**src/rtl/dino_pkg.sv**
```systemverilog
// Shared types and default constants for the dino game input path.
package dino_pkg;

  localparam int unsigned TICK_DIV_DEF   = 2048;
  localparam int unsigned HOLD_TICKS_DEF = 8;

  typedef enum logic [1:0] {
    IDLE     = 2'd0,
    JUMP     = 2'd1,
    WAIT_REL = 2'd2,
    DUCK     = 2'd3
  } btn_state_e;

endpackage

```
**src/rtl/tick_prescaler.sv**
```systemverilog
// Free-running divider producing a one-cycle strobe every TICK_DIV cycles.
module tick_prescaler #(
  parameter int unsigned TICK_DIV = 2048
) (
  input  logic clk,
  input  logic reset,
  output logic tick
);

  localparam int unsigned CNT_W = $clog2(TICK_DIV);
  localparam logic [CNT_W-1:0] CNT_MAX = CNT_W'(TICK_DIV - 1);
  localparam logic [CNT_W-1:0] CNT_PRE = CNT_W'(TICK_DIV - 2);

  logic [CNT_W-1:0] cnt_q;

  // Counter wraps at TICK_DIV-1; strobe is registered one count early so it
  // is high exactly while the counter holds TICK_DIV-1.
  always_ff @(posedge clk or posedge reset) begin
    if (reset) begin
      cnt_q <= '0;
      tick  <= 1'b0;
    end else begin
      cnt_q <= (cnt_q == CNT_MAX) ? '0 : cnt_q + CNT_W'(1);
      tick  <= (cnt_q == CNT_PRE);
    end
  end

endmodule

```
**src/rtl/button_input_ctrl.sv**
```systemverilog
// Paces the button debouncers and turns debounced jump/duck levels into
// game commands (start, short/long jump pulses, duck level).
module button_input_ctrl
  import dino_pkg::*;
#(
  parameter int unsigned TICK_DIV   = TICK_DIV_DEF,
  parameter int unsigned HOLD_TICKS = HOLD_TICKS_DEF
) (
  input  logic clk,
  input  logic reset,
  input  logic game_run,
  input  logic jump_db,
  input  logic duck_db,
  output logic countdown_en,
  output logic start_pulse,
  output logic jump_pulse,
  output logic jump_long,
  output logic duck_out
);

  localparam int unsigned HOLD_W = $clog2(HOLD_TICKS + 1);
  localparam logic [HOLD_W-1:0] HOLD_MAX = HOLD_W'(HOLD_TICKS);

  btn_state_e        state_q, state_d;
  logic [HOLD_W-1:0] hold_q, hold_d;
  logic              jump_q;
  logic              jump_rise;
  logic              start_d, jpulse_d, jlong_d, duck_d;

  // Shared debouncer pacing strobe.
  tick_prescaler #(
    .TICK_DIV (TICK_DIV)
  ) u_prescaler (
    .clk   (clk),
    .reset (reset),
    .tick  (countdown_en)
  );

  assign jump_rise = jump_db & ~jump_q;

  // State, hold counter, edge register and registered command outputs.
  always_ff @(posedge clk or posedge reset) begin
    if (reset) begin
      state_q     <= IDLE;
      hold_q      <= '0;
      jump_q      <= 1'b0;
      start_pulse <= 1'b0;
      jump_pulse  <= 1'b0;
      jump_long   <= 1'b0;
      duck_out    <= 1'b0;
    end else begin
      state_q     <= state_d;
      hold_q      <= hold_d;
      jump_q      <= jump_db;
      start_pulse <= start_d;
      jump_pulse  <= jpulse_d;
      jump_long   <= jlong_d;
      duck_out    <= duck_d;
    end
  end

  // Next-state and next-output decode; jump always takes priority over duck.
  always_comb begin
    state_d  = state_q;
    hold_d   = hold_q;
    start_d  = 1'b0;
    jpulse_d = 1'b0;
    jlong_d  = 1'b0;
    duck_d   = 1'b0;

    if (!game_run) begin
      state_d = IDLE;
      hold_d  = '0;
      start_d = jump_rise;
    end else begin
      unique case (state_q)
        IDLE: begin
          if (jump_rise) begin
            jpulse_d = 1'b1;
            hold_d   = '0;
            state_d  = JUMP;
          end else if (duck_db) begin
            duck_d  = 1'b1;
            state_d = DUCK;
          end
        end

        JUMP: begin
          if (!jump_db) begin
            hold_d  = '0;
            state_d = IDLE;
          end else if (countdown_en) begin
            if (hold_q != HOLD_MAX) begin
              hold_d = hold_q + HOLD_W'(1);
            end
            if (hold_d == HOLD_MAX) begin
              jlong_d = 1'b1;
              state_d = WAIT_REL;
            end
          end
        end

        WAIT_REL: begin
          if (!jump_db) begin
            state_d = IDLE;
          end
        end

        DUCK: begin
          if (jump_rise) begin
            jpulse_d = 1'b1;
            hold_d   = '0;
            state_d  = JUMP;
          end else if (!duck_db) begin
            state_d = IDLE;
          end else begin
            duck_d = 1'b1;
          end
        end

        default: begin
          state_d = IDLE;
          hold_d  = '0;
        end
      endcase
    end
  end

endmodule

```
**config.mk**
```make
export PLATFORM = ihp-sg13g2
export DESIGN_NAME = button_input_ctrl
export DESIGN_NICKNAME = d
export VERILOG_FILES = /design/src/rtl/dino_pkg.sv /design/src/rtl/tick_prescaler.sv /design/src/rtl/button_input_ctrl.sv
export SDC_FILE = /design/constraint.sdc
export NUM_CORES = 1
export LEC_CHECK = 0
export BUFFER_PORTS_ARGS = -buffer_cell sg13g2_buf_1
export CAP_MARGIN = 25
export CORE_ASPECT_RATIO = 1.25
export CORE_MARGIN = 24
export CORE_UTILIZATION = 40
export CTS_CLUSTER_DIAMETER = 120
export CTS_CLUSTER_SIZE = 8
export DETAILED_ROUTE_END_ITERATION = 8
export GPL_ROUTABILITY_DRIVEN = 0
export RECOVER_POWER = 100
export REMOVE_ABC_BUFFERS = 1
export SYNTH_ARGS = -nofsm -noshare
export SYNTH_HDL_FRONTEND = slang
export SYNTH_HIERARCHICAL = 1
export SYNTH_SLANG_ARGS = --single-unit
```
**constraint.sdc**
```tcl
create_clock -name clk -period 1.3 [get_ports clk]
set_clock_uncertainty 0.2 [all_clocks]
set_input_delay 0.065 -clock clk [delete_from_list [all_inputs] [get_ports clk]]
set_output_delay 0.065 -clock clk [all_outputs]
set_load 0.005 [all_outputs]
```
== After elaboration in Yosys (flattened, before gate mapping) ==
Cells that the tools add are included.

* Register bits after elaboration: 23
* Bits in latches: 0
* Output and inout bits: 5
* Memories: 0
* Bits in read-only memories: 0
* Bits of input ports: 5
* Memory bits (writable): 0
* Logic and storage cells: 65

* Magnitude comparators: 0
* Div/mod/pow operators: 0
* Equality and inequality tests: 14
* Shifts and indexed selects: 0
* Multiply operators: 0
* Add/sub/neg operators: 2
* Bitwise logic cells: 2
* Muxes and demuxes: 34
* Reduce and logical (&&, ||, !) cells: 4

{| class="wikitable"
|+ Operator list
! operator !! count
|-
| two-way mux 4 bit || 9
|-
| equality test 11 bit, second input constant || 2
|-
| two-way mux 2 bit || 9
|-
| != test 4 bit, second input constant || 4
|-
| two-way mux 1 bit || 13
|-
| adder 11 x 1 -> 11 bit, second input constant || 1
|-
| two-way mux 11 bit || 1
|-
| one-hot mux 2 bit (4 select lines) || 1
|-
| one-hot mux 4 bit (2 select lines) || 1
|-
| != test 3 x 2 -> 1 bit, second input constant || 2
|-
| AND reduction 5 bit || 1
|-
| adder 4 x 1 -> 4 bit, second input constant || 1
|-
| equality test 2 bit, second input constant || 2
|-
| equality test 4 bit, second input constant || 1
|-
| != test 4 x 3 -> 1 bit, second input constant || 1
|-
| != test 3 bit, second input constant || 1
|-
| AND reduction 3 bit || 1
|-
| equality test 2 x 1 -> 1 bit, second input constant || 1
|-
| zero test 2 bit || 1
|-
| OR reduction 2 bit || 1
|-
| bitwise AND 1 bit || 1
|-
| NOT 1 bit || 1
|}

== Depth between registers and ports, before layout ==
Gate-level depths: netlist (run 1).

* Depth in word-level cells: 12
* Mapped depth: 4

== Cells and area by module ==
The synthesis (run 1) kept the hierarchy.

{| class="wikitable"
|+ By module, submodules not included
! module !! times used !! cells each !! area each (um2) !! seq. area each (um2)
|-
| button_input_ctrl || 1 || 60 || 1008.8 || 538.9
|-
| tick_prescaler || 1 || 42 || 930.8 || 587.9
|}

== Worst setup path after synthesis (run 1) ==
No wires, ideal clock.

* Path kind: register to register
* From: register state_q[0]
* To: register hold_q[0]
* Stages on the path, launching flop included: 5
* Clock period less this slack: 1.041 ns
* Path buffers: 0
* Library setup time: 0.119 ns
* Data arrival time: 0.722 ns
* Data required time: 0.981 ns
* Slack: 0.259 ns
* Path through: dfrbpq_1 > nor2b_2 > nand4_1 > a21oi_1 > mux2_1

* Word-level cells in the longest chain between the ends: 4

{| class="wikitable"
|+ Ends and longest elaborated chain
! element !! line !! source
|-
| start, declared || button_input_ctrl.sv:24 || <nowiki>btn_state_e state_q, state_d;</nowiki>
|-
| start signal, assigned || button_input_ctrl.sv:52 || <nowiki>state_q <= state_d;</nowiki>
|-
| equality test 2 bit / zero test 2 bit (equally long branches) || button_input_ctrl.sv:76 || <nowiki>unique case (state_q)</nowiki>
|-
| OR reduction 2 bit (no line) || n/a ||
|-
| != test 3 x 2 -> 1 bit (no line) / one-hot mux 4 bit (2 select lines) (equally long branches) || n/a ||
|-
| AND reduction 3 bit (no line) / two-way mux 4 bit (equally long branches) || n/a ||
|-
| end signal, assigned || button_input_ctrl.sv:53 || <nowiki>hold_q <= hold_d;</nowiki>
|-
| end, declared || button_input_ctrl.sv:25 || <nowiki>logic [HOLD_W-1:0] hold_q, hold_d;</nowiki>
|}

Several ways; a longest one is shown, not always the timed one.
A chain may end at the register's enable or synchronous reset.

== Final worst setup path (run 1) ==
* From: input port game_run
* To: register hold_q[0]

* Word-level cells in the longest chain between the ends: 2

{| class="wikitable"
|+ Ends and longest elaborated chain
! element !! line !! source
|-
| start, declared || button_input_ctrl.sv:11 || <nowiki>input logic game_run,</nowiki>
|-
| != test 4 x 3 -> 1 bit (no line) / != test 3 x 2 -> 1 bit (equally long branches) || n/a ||
|-
| AND reduction 3 bit (no line) || n/a ||
|}

Several ways; a longest one is shown, not always the timed one.

==> results.yml, run 1 <==
status:
  status: "complete, but fails checks"
  violations: "negative hold slack"
critical_path:
  endpoint_kind: "flip-flop"
  crit_path_top_delay_cell: "dlygate4sd3_1"
  cp_top_family: "buffers and inverters"
  crit_buf_inv: 2
  path_depth: 5
  setup.worst_path.class: "in2reg"
  cpPeakStageDelay_ns: 0.35
  worstReg2RegStart: "state_q[0]"
  startpoint: "game_run"
  r2r_end: "hold_q[0]"
  critPathLaunchType: "input pin"
  r2r_slack_ns: 0.11
  cp.arrival_ns: 1.08
  cp-endpoint: "hold_q[0]"
  r2r_cells: 4
  cp_max_fo: 6
  crit_chain: "dlygate4sd3_1 -> buf_1 -> nand4_1 -> a21oi_1 -> mux2_1"
  cp.required_ns: 1.18
sta:
  maxSlewViolCount: 0
  period_share_pct: 92.38
  rsz0062_at_grt: "no"
  hold_viol: 4
  hold_ws_ns: -0.0009310
  tightest_slew_ns: 0.2659
  fin_ws_ns: 0.09906
  final.setup.tns_ns: 0
  fmax_mhz: 832.7
  drv_fanout: 0
  max_slew_margin_pct: 89.40
  setup_viol: 0
  layout_min_cycle_time_ns: 1.201
yosys:
  syn_area_sq_um: 1940
  synth_cells: 102
  ys_seq_area_share_pct: 58.09
  ys_ff_latch: 23
  yosysWarningCount: 4
  avgSynthCellArea_sq_um: 19.02
  yosysUniqueCellTypes: 23
layout:
  n_antenna_cell: 0
  fin_nets: 129
  layout_commonest_cell: "dfrbpq_1"
  seqCellArea_sq_um: 1127
  final_cell_mix: "dfrbpq_1, buf_1, inv_1"
  nFillCells: 258
  area_delta_synth_final_pct: 9.167
  layout-drive-gt1-share_pct: 4.878
  multi_input_area_sq_um: 731.2
place:
  hpwl_um: 2006
  dp_worst_setup_slack_ns: 0.1225
  portBuffers: 9
clocking:
  clockBufferDepth: 2
  tritoncts: "done"
  cts.repair.resized: 0
  htreeDepth: 2
  hold_buffers: 3
  cts_setup_buffers: 0
  cts-buffers-inserted: 5
  clockRootBuffer: "buf_4"
  clk_pin_slew_ns: 0.04
  cts.sinks: 23
  clk_latency_ns: 0.19
pwr:
  power_frac_comb_pct: 4.4
  power_density_nw_per_um2: 619.7
  switching_power_uw: 187.7
  swShare_pct: 14.31
  power_frac_seq_pct: 73.2
  peakVddDrop_mv: 2.779
  p_leak_nw: 155.4
  total_power_mw: 1.312
  internal-power_mw: 1.124
  pwr-share-clk_pct: 22.4
route:
  first_pass_iters: 4
  wl_per_cell_um: 22.42
  vias: 767
  ant_nets: 0
  drc: 0
  drt_iter0_markers: 76
  routed_wl_um: 2758
  avgViaCountPerCell: 6.236
grt:
  globalRouteTotalUtil_pct: 3.118
  grt_pass1_wl_um: 4687
  grt_pass1_vias: 793
  grt_remaining_overflow: 0
  grt_max_degree: 9
  antenna_found_initial: 0
die:
  initial_utilization_pct: 43.61
  io_pins: 10
  fp.coreArea_sq_um: 4447
  die_area_sq_um: 13880
  die_w_um: 110.3
  taps: 0
  die_h_um: 125.9
  std_cell_rows: 19
job:
  drv_cap: 0
worst_hold_path:
  hp-class: "in2async"
-- Yosys cell counts --
master	n	area [sq um]
nor4_1	1	10.89
nor2b_1	4	36.29
nor3_1	1	9.072
mux2_1	1	18.14
o21ai_1	3	27.22
and2_1	2	18.14
nor3_2	4	65.32
a22oi_1	1	10.85
dfrbpq_1	23	1127
nor2b_2	1	12.70
nor2_1	6	43.55
nand2_1	7	50.80
nand4_1	4	43.55
xnor2_1	5	72.58
xor2_1	6	87.09
a21oi_1	6	54.43
nand2b_1	7	63.50
nand3_1	5	45.36
a221oi_1	1	14.52
a21o_1	4	50.80
buf_4	1	14.52
inv_1	7	38.10
nand3b_1	2	25.40
-- power by group through the flow --
stage                     clock network (mW)  registers, mW  logic [mW]
after floorplan                            0          0.971      0.0336
after global placement                     0          0.972      0.0520
after detailed placement                   0          0.972      0.0525
after CTS                              0.305          0.960      0.0582
after global routing                   0.330          0.960      0.0649
final                                  0.294          0.961      0.0575
-- per-layer routing --
metal | routed length (um) | track usage (%) | up-vias | share of wire (%)
Metal2 | 1464 | 8.003 | 342 | 53
Metal3 | 1232 | 4.853 | 16 | 45
Metal5 | 0 | 0 | - | 0
Metal1 | - | - | 409 | -
Metal4 | 60 | 0 | 0 | 2.2
-- logic make-up after synthesis --
kind of cell	after synthesis	share of synthesized area [%]
and+or+nand+nor	44	21.89
DFF	23	58.09
AOI/OAI and AO/OA	15	8.137
xor gates and xnor gates	11	8.232
buffers and inverters	8	2.713
muxes	1	0.9355
-- state kept, by name (all words and copies together), names as in the netlist --
register	flops
state_q	2
start_pulse	1
duck_out	1
jump_q	1
hold_q	4
jump_long	1
jump_pulse	1
u_prescaler/cnt_q	11
u_prescaler/tick	1
-- worst min-delay path by stage --
stage                     startpoint                    to  cells after the start
after CTS                      reset      u_prescaler/tick                      2
after global placement       jump_db                jump_q                      1
after global routing           reset  u_prescaler/cnt_q[8]                      2
after detailed placement     jump_db                jump_q                      1
final                          reset  u_prescaler/cnt_q[7]                      2
after floorplan              jump_db                jump_q                      0
-- cell type report --
cell class / instances / share of cell area (%)
Sequential cell: 23 / 53.21
Multi-Input combinational cell: 71 / 34.53
Timing Repair Buffer: 16 / 6.770
Clock buffer: 5 / 3.428
Inverter: 7 / 1.799
Clock inverter: 1 / 0.2571
-- metrics by stage --
stage	instances	area, sq um	util (%)
after floorplan	101	1925	-
after global placement	114	2021	45.45
after detailed placement	114	2021	45.45
after CTS	123	2148	48.31
after global routing	123	2117	47.61
final	123	2117	47.61
Note: power is estimated with default switching activity, not from simulation.
==> run 2, diff against run 1 <==
--- a/config.mk
+++ b/config.mk
@@ -14,6 +14,7 @@
 export CTS_CLUSTER_SIZE = 8
 export DETAILED_ROUTE_END_ITERATION = 8
 export GPL_ROUTABILITY_DRIVEN = 0
+export MAX_ROUTING_LAYER = Metal4
 export RECOVER_POWER = 100
 export REMOVE_ABC_BUFFERS = 1
 export SYNTH_ARGS = -nofsm -noshare
==> constraint.sdc (replaced) <==
create_clock -name clk -period 1.3 [get_ports clk]
set_clock_uncertainty 0.2 [all_clocks]
set_input_delay 0.13 -clock clk [delete_from_list [all_inputs] [get_ports clk]]
set_output_delay 0.13 -clock clk [all_outputs]
set_load 0.005 [all_outputs]
==> run 2 against run 1 <==
  * The flow now finishes without violations
  * Clock-buffer cell count stayed put
  * Sequential cell count stayed put
  * Core utilization is 0.33 points higher
  * Global-route usage is 0.90 points higher
  * Maximum frequency is 0.58% higher
  * Combinational power hardly changed
  * Die area stayed put
  * Sequential power hardly changed
  * Critical endpoint unchanged
==> results.yml, run 2 (synthesis gave the netlist of run 1 again) <==
pwr:
  power_frac_comb_pct: 4.4
  power_frac_seq_pct: 73.5
  power_density_nw_per_um2: 613.2
  swShare_pct: 13.98
  internal-power_mw: 1.124
  p_leak_nw: 153.6
  pwr-share-clk_pct: 22.1
  switching_power_uw: 182.8
  peakVddDrop_mv: 2.778
sta:
  layout_min_cycle_time_ns: 1.194
  period_share_pct: 91.84
  fmax_mhz: 837.5
  final.setup.tns_ns: 0
  hold_viol: 0
  setup_viol: 0
  maxSlewViolCount: 0
  max_slew_margin_pct: 90.66
  tightest_slew_ns: 0.2341
  drv_fanout: 0
  rsz0062_at_grt: "no"
layout:
  nFillCells: 259
  largest_register_ffs: 11
  layout_commonest_cell: "dfrbpq_1"
  post-route-util_pct: 47.94
  area_delta_synth_final_pct: 9.916
  fin_nets: 130
  n_antenna_cell: 0
  largest_registers: "u_prescaler/cnt_q (11), hold_q (4), state_q (2)"
  largest_register: "u_prescaler/cnt_q"
  final_cell_mix: "dfrbpq_1, buf_1, inv_1"
  layout-drive-gt1-share_pct: 5.645
clocking:
  htreeDepth: 2
  cts.repair.resized: 0
  clk_pin_slew_ns: 0.04
  tritoncts: "done"
  clockRootBuffer: "buf_4"
  cts.sinks: 23
  clk_latency_ns: 0.19
  cts-buffers-inserted: 5
  clockBufferDepth: 2
route:
  drc: 0
  drt_iter0_markers: 15
  avgViaCountPerCell: 6.081
  metal2_length_um: 1365
  routed_wl_um: 2677
  first_pass_iters: 3
  metal4WireLength_um: 11
  vias: 754
  ant_nets: 0
  wl_per_cell_um: 21.59
  route.metal3.wl_um: 1300
critical_path:
  cp_max_fo: 6
  cp.required_ns: 1.17
  crit_path_top_delay_cell: "dlygate4sd3_1"
  cp_top_family: "buffers and inverters"
  critPathLaunchType: "input pin"
  endpoint_kind: "flip-flop"
  setup.worst_path.class: "in2reg"
  cpPeakStageDelay_ns: 0.35
  crit_buf_inv: 3
  crit_top_cell: "buf_1"
  crit_chain: "dlygate4sd3_1 -> buf_1 -> nand4_1 -> buf_1 -> a21oi_1 -> mux2_1"
  cp.arrival_ns: 1.06
place:
  portBuffers: 9
  hpwl_um: 2030
die:
  std_cell_rows: 19
  fp.coreArea_sq_um: 4447
  initial_utilization_pct: 43.61
  die_h_um: 125.9
  taps: 0
  die_w_um: 110.3
  die_area_sq_um: 13880
  io_pins: 10
grt:
  grt_max_degree: 9
  grt_pass1_vias: 758
  grt_remaining_overflow: 0
  globalRouteTotalUtil_pct: 4.022
  antenna_found_initial: 0
  grt_pass1_wl_um: 4356
status:
  status: "complete, no violations"
job:
  drv_cap: 0
worst_hold_path:
  hp-class: "in2reg"
-- run 2: worst paths after layout --
path,slack [ns],cells past startpoint,from,endpoint
setup / recovery,0.11,6,game_run,hold_q[0]
hold / removal,0.003,3,jump_db,start_pulse
setup reg to reg,0.14,4,u_prescaler/cnt_q[1],u_prescaler/cnt_q[9]
hold reg to reg,0.08,1,u_prescaler/cnt_q[10],u_prescaler/cnt_q[10]
max in group asynchronous,0.58,3,reset,u_prescaler/cnt_q[10]
min in group asynchronous,0.01,2,reset,state_q[0]
-- run 2: area by class of cell --
cell class | count | area [sq um] | share of cell area (%)
timing repair buffer | 17 | 150.6 | 7.064
sequential | 23 | 1127 | 52.85
multi-input combinational | 71 | 738.5 | 34.64
inverter | 7 | 38.10 | 1.787
clock buffer | 5 | 72.58 | 3.404
clock inverter | 1 | 5.443 | 0.2553
-- run 2: repair_timing --
item | 4_1_cts | 5_1_grt
endpoints found under the setup margin | 0 | 5
setup buffers | 0 | 1
hold buffers | 3 | 0
hold endpoints to repair | 6 | 0
-- run 2: through the flow --
step | cells | hold slack, ns | instance area [sq um] | power, mW | worst slack [ns]
after floorplan | 101 | -0.03777 | 1925 | 1.005 | 0.1534
after global placement | 114 | 0.06744 | 2023 | 1.024 | 0.1987
after detailed placement | 114 | 0.06924 | 2023 | 1.025 | 0.1420
after CTS | 123 | 0.0004248 | 2150 | 1.314 | 0.06329
after global routing | 124 | 0.01667 | 2132 | 1.345 | 0.03611
final | 124 | 0.002592 | 2132 | 1.307 | 0.1060
-- run 2: power by group through the flow --
| stage | logic, mW | registers [mW] | clock network [mW] |
|---|---|---|---|
| after floorplan | 0.0336 | 0.971 | 0 |
| after global placement | 0.0517 | 0.972 | 0 |
| after detailed placement | 0.0527 | 0.972 | 0 |
| after CTS | 0.0586 | 0.961 | 0.294 |
| after global routing | 0.0634 | 0.961 | 0.320 |
| final | 0.0572 | 0.961 | 0.289 |
-- run 2: worst register-to-register path: stages, from the launching register on --
cell      delay [ns]
dfrbpq_1        0.23
nand4_1         0.13
buf_1           0.17
nor3_1          0.18
xor2_1          0.13
-- run 2: metal layers --
metal	GRT usage [%]	part of all wire, %	up-vias
Metal5	-	0	-
Metal4	0	0.41	0
Metal3	4.672	49	4
Metal2	7.182	51	343
Metal1	-	-	407
==> run 3, diff against run 2 <==
--- a/config.mk
+++ b/config.mk
@@ -9,7 +9,7 @@
 export CAP_MARGIN = 25
 export CORE_ASPECT_RATIO = 1.25
 export CORE_MARGIN = 24
-export CORE_UTILIZATION = 40
+export CORE_UTILIZATION = 25
 export CTS_CLUSTER_DIAMETER = 120
 export CTS_CLUSTER_SIZE = 8
 export DETAILED_ROUTE_END_ITERATION = 8
==> run 3 against run 2 <==
  * Worst setup slack worse by 0.0035 ns
  * Register-to-register slack hardly changed
  * Design area decreased by 0.34%
  * Routed wire length is 11% higher
  * Non-clock buffer count stayed put
  * Core utilization shrank 19 points
  * Critical path type unchanged
==> results.yml, run 3 (synthesis gave the netlist of run 1 again) <==
status:
  status: "complete, no violations"
route:
  drt_iter0_markers: 34
  first_pass_iters: 4
  drc: 0
  routed_wl_um: 2978
  vias: 754
  metal4WireLength_um: 106
  avgViaCountPerCell: 6.081
  route.metal3.wl_um: 1219
  metal2_length_um: 1652
  wl_per_cell_um: 24.02
  ant_nets: 0
clocking:
  cts.sinks: 23
  clockBufferDepth: 2
  clk_pin_slew_ns: 0.04
  cts-buffers-inserted: 5
  htreeDepth: 2
  clk_latency_ns: 0.19
  clockRootBuffer: "buf_4"
  tritoncts: "done"
critical_path:
  cpPeakStageDelay_ns: 0.35
  critPathLaunchType: "input pin"
  cp.arrival_ns: 1.07
  crit_top_cell: "buf_1"
  cp_max_fo: 6
  crit_path_top_delay_cell: "dlygate4sd3_1"
  r2r_cells: 4
  crit_chain: "dlygate4sd3_1 -> buf_1 -> nand4_1 -> buf_1 -> a21oi_1 -> mux2_1"
  endpoint_kind: "flip-flop"
  cp.required_ns: 1.17
  setup.worst_path.class: "in2reg"
job:
  drv_cap: 0
sta:
  tightest_slew_ns: 0.2292
  drv_fanout: 0
  hold_viol: 0
  maxSlewViolCount: 0
  setup_viol: 0
  fmax_mhz: 835.1
  final.setup.tns_ns: 0
  max_slew_margin_pct: 90.86
  period_share_pct: 92.11
  rsz0062_at_grt: "no"
  layout_min_cycle_time_ns: 1.197
die:
  die_area_sq_um: 18570
  taps: 0
  die_w_um: 126.8
  die_h_um: 146.5
  initial_utilization_pct: 26.07
  io_pins: 10
  std_cell_rows: 25
  fp.coreArea_sq_um: 7439
worst_hold_path:
  hp-class: "in2async"
grt:
  antenna_found_initial: 0
  grt_pass1_vias: 755
  grt_use_metal4_pct: 0.07466
  busiest_layer: "Metal2"
  grt_remaining_overflow: 0
  grt_pass1_wl_um: 4723
  globalRouteTotalUtil_pct: 3.298
  grtUsagemetal2_pct: 6.098
  grt_max_degree: 9
  use_metal3_pct: 3.628
place:
  dpl.cell_count: 114
  hpwl_um: 2294
  portBuffers: 9
layout:
  largest_register_ffs: 11
  final_cells: 124
  fin_nets: 130
  final_cell_mix: "dfrbpq_1, buf_1, inv_1"
  layout-drive-gt1-share_pct: 4.839
  largest_registers: "u_prescaler/cnt_q (11), hold_q (4), state_q (2)"
  n_antenna_cell: 0
  area_delta_synth_final_pct: 9.541
  layout_commonest_cell: "dfrbpq_1"
  post-route-util_pct: 28.56
  largest_register: "u_prescaler/cnt_q"
pwr:
  p_leak_nw: 335.9
  total_power_mw: 1.309
  power_density_nw_per_um2: 616.2
  peakVddDrop_mv: 3.786
[run 3: changes by cell type in the layout (fill, tap and decap cells not counted)]
cell | previous run | this run
nor3_2 | 1 | 0
nor3_1 | 4 | 5
[run 3: cell type report]
| cell class | count | area (sq um) |
|---|---|---|
| Clock inverter | 1 | 5.443 |
| Sequential cell | 23 | 1127 |
| Multi-Input combinational cell | 71 | 731.2 |
| Timing Repair Buffer | 17 | 150.6 |
| Clock buffer | 5 | 72.58 |
| Inverter | 7 | 38.10 |
| Fill cell | 517 | 5314 |
[run 3: repair_timing]
action / in CTS / in global routing
hold buffers: 3 / 0
gates resized for setup: 0 / 0
setup buffers: 0 / 1
endpoints found under the hold margin: 6 / 0
setup endpoints to repair: 0 / 3
[run 3: path summary, 6_finish.rpt]
path,start,endpoint,slack (ns)
min in group clk,jump_db,state_q[0],0.01
max in group asynchronous,reset,u_prescaler/cnt_q[8],0.59
max reg2reg,state_q[1],hold_q[1],0.15
min reg2reg,u_prescaler/cnt_q[10],u_prescaler/cnt_q[10],0.08
min,reset,hold_q[3],0.002
max,game_run,hold_q[0],0.10
[run 3: critical path, delay by kind of cell]
family | cells | cell delay [ns]
mux | 1 | 0.10
simple gates | 1 | 0.13
compound gates | 1 | 0.09
buf+inv | 3 | 0.62
[run 3: power by group]
part / internal (mW) / switching [mW]
clock network: 0.144 / 0.146
registers: 0.955 / 0.00644
logic: 0.0254 / 0.0321
[run 3: through the flow]
step	worst slack, ns	cell area [sq um]	hold WS, ns
after floorplan	0.1534	1925	-0.03777
after global placement	0.2093	2021	0.06820
after detailed placement	0.1107	2021	0.07379
after CTS	0.05038	2148	0.003008
after global routing	0.04580	2125	0.005372
final	0.1026	2125	0.001784
[run 3: metal layers]
| layer | share of wire [%] | up-vias |
|---|---|---|
| Metal3 | 41 | 24 |
| Metal1 | - | 408 |
| Metal4 | 3.6 | 0 |
| Metal5 | 0 | - |
| Metal2 | 55 | 322 |
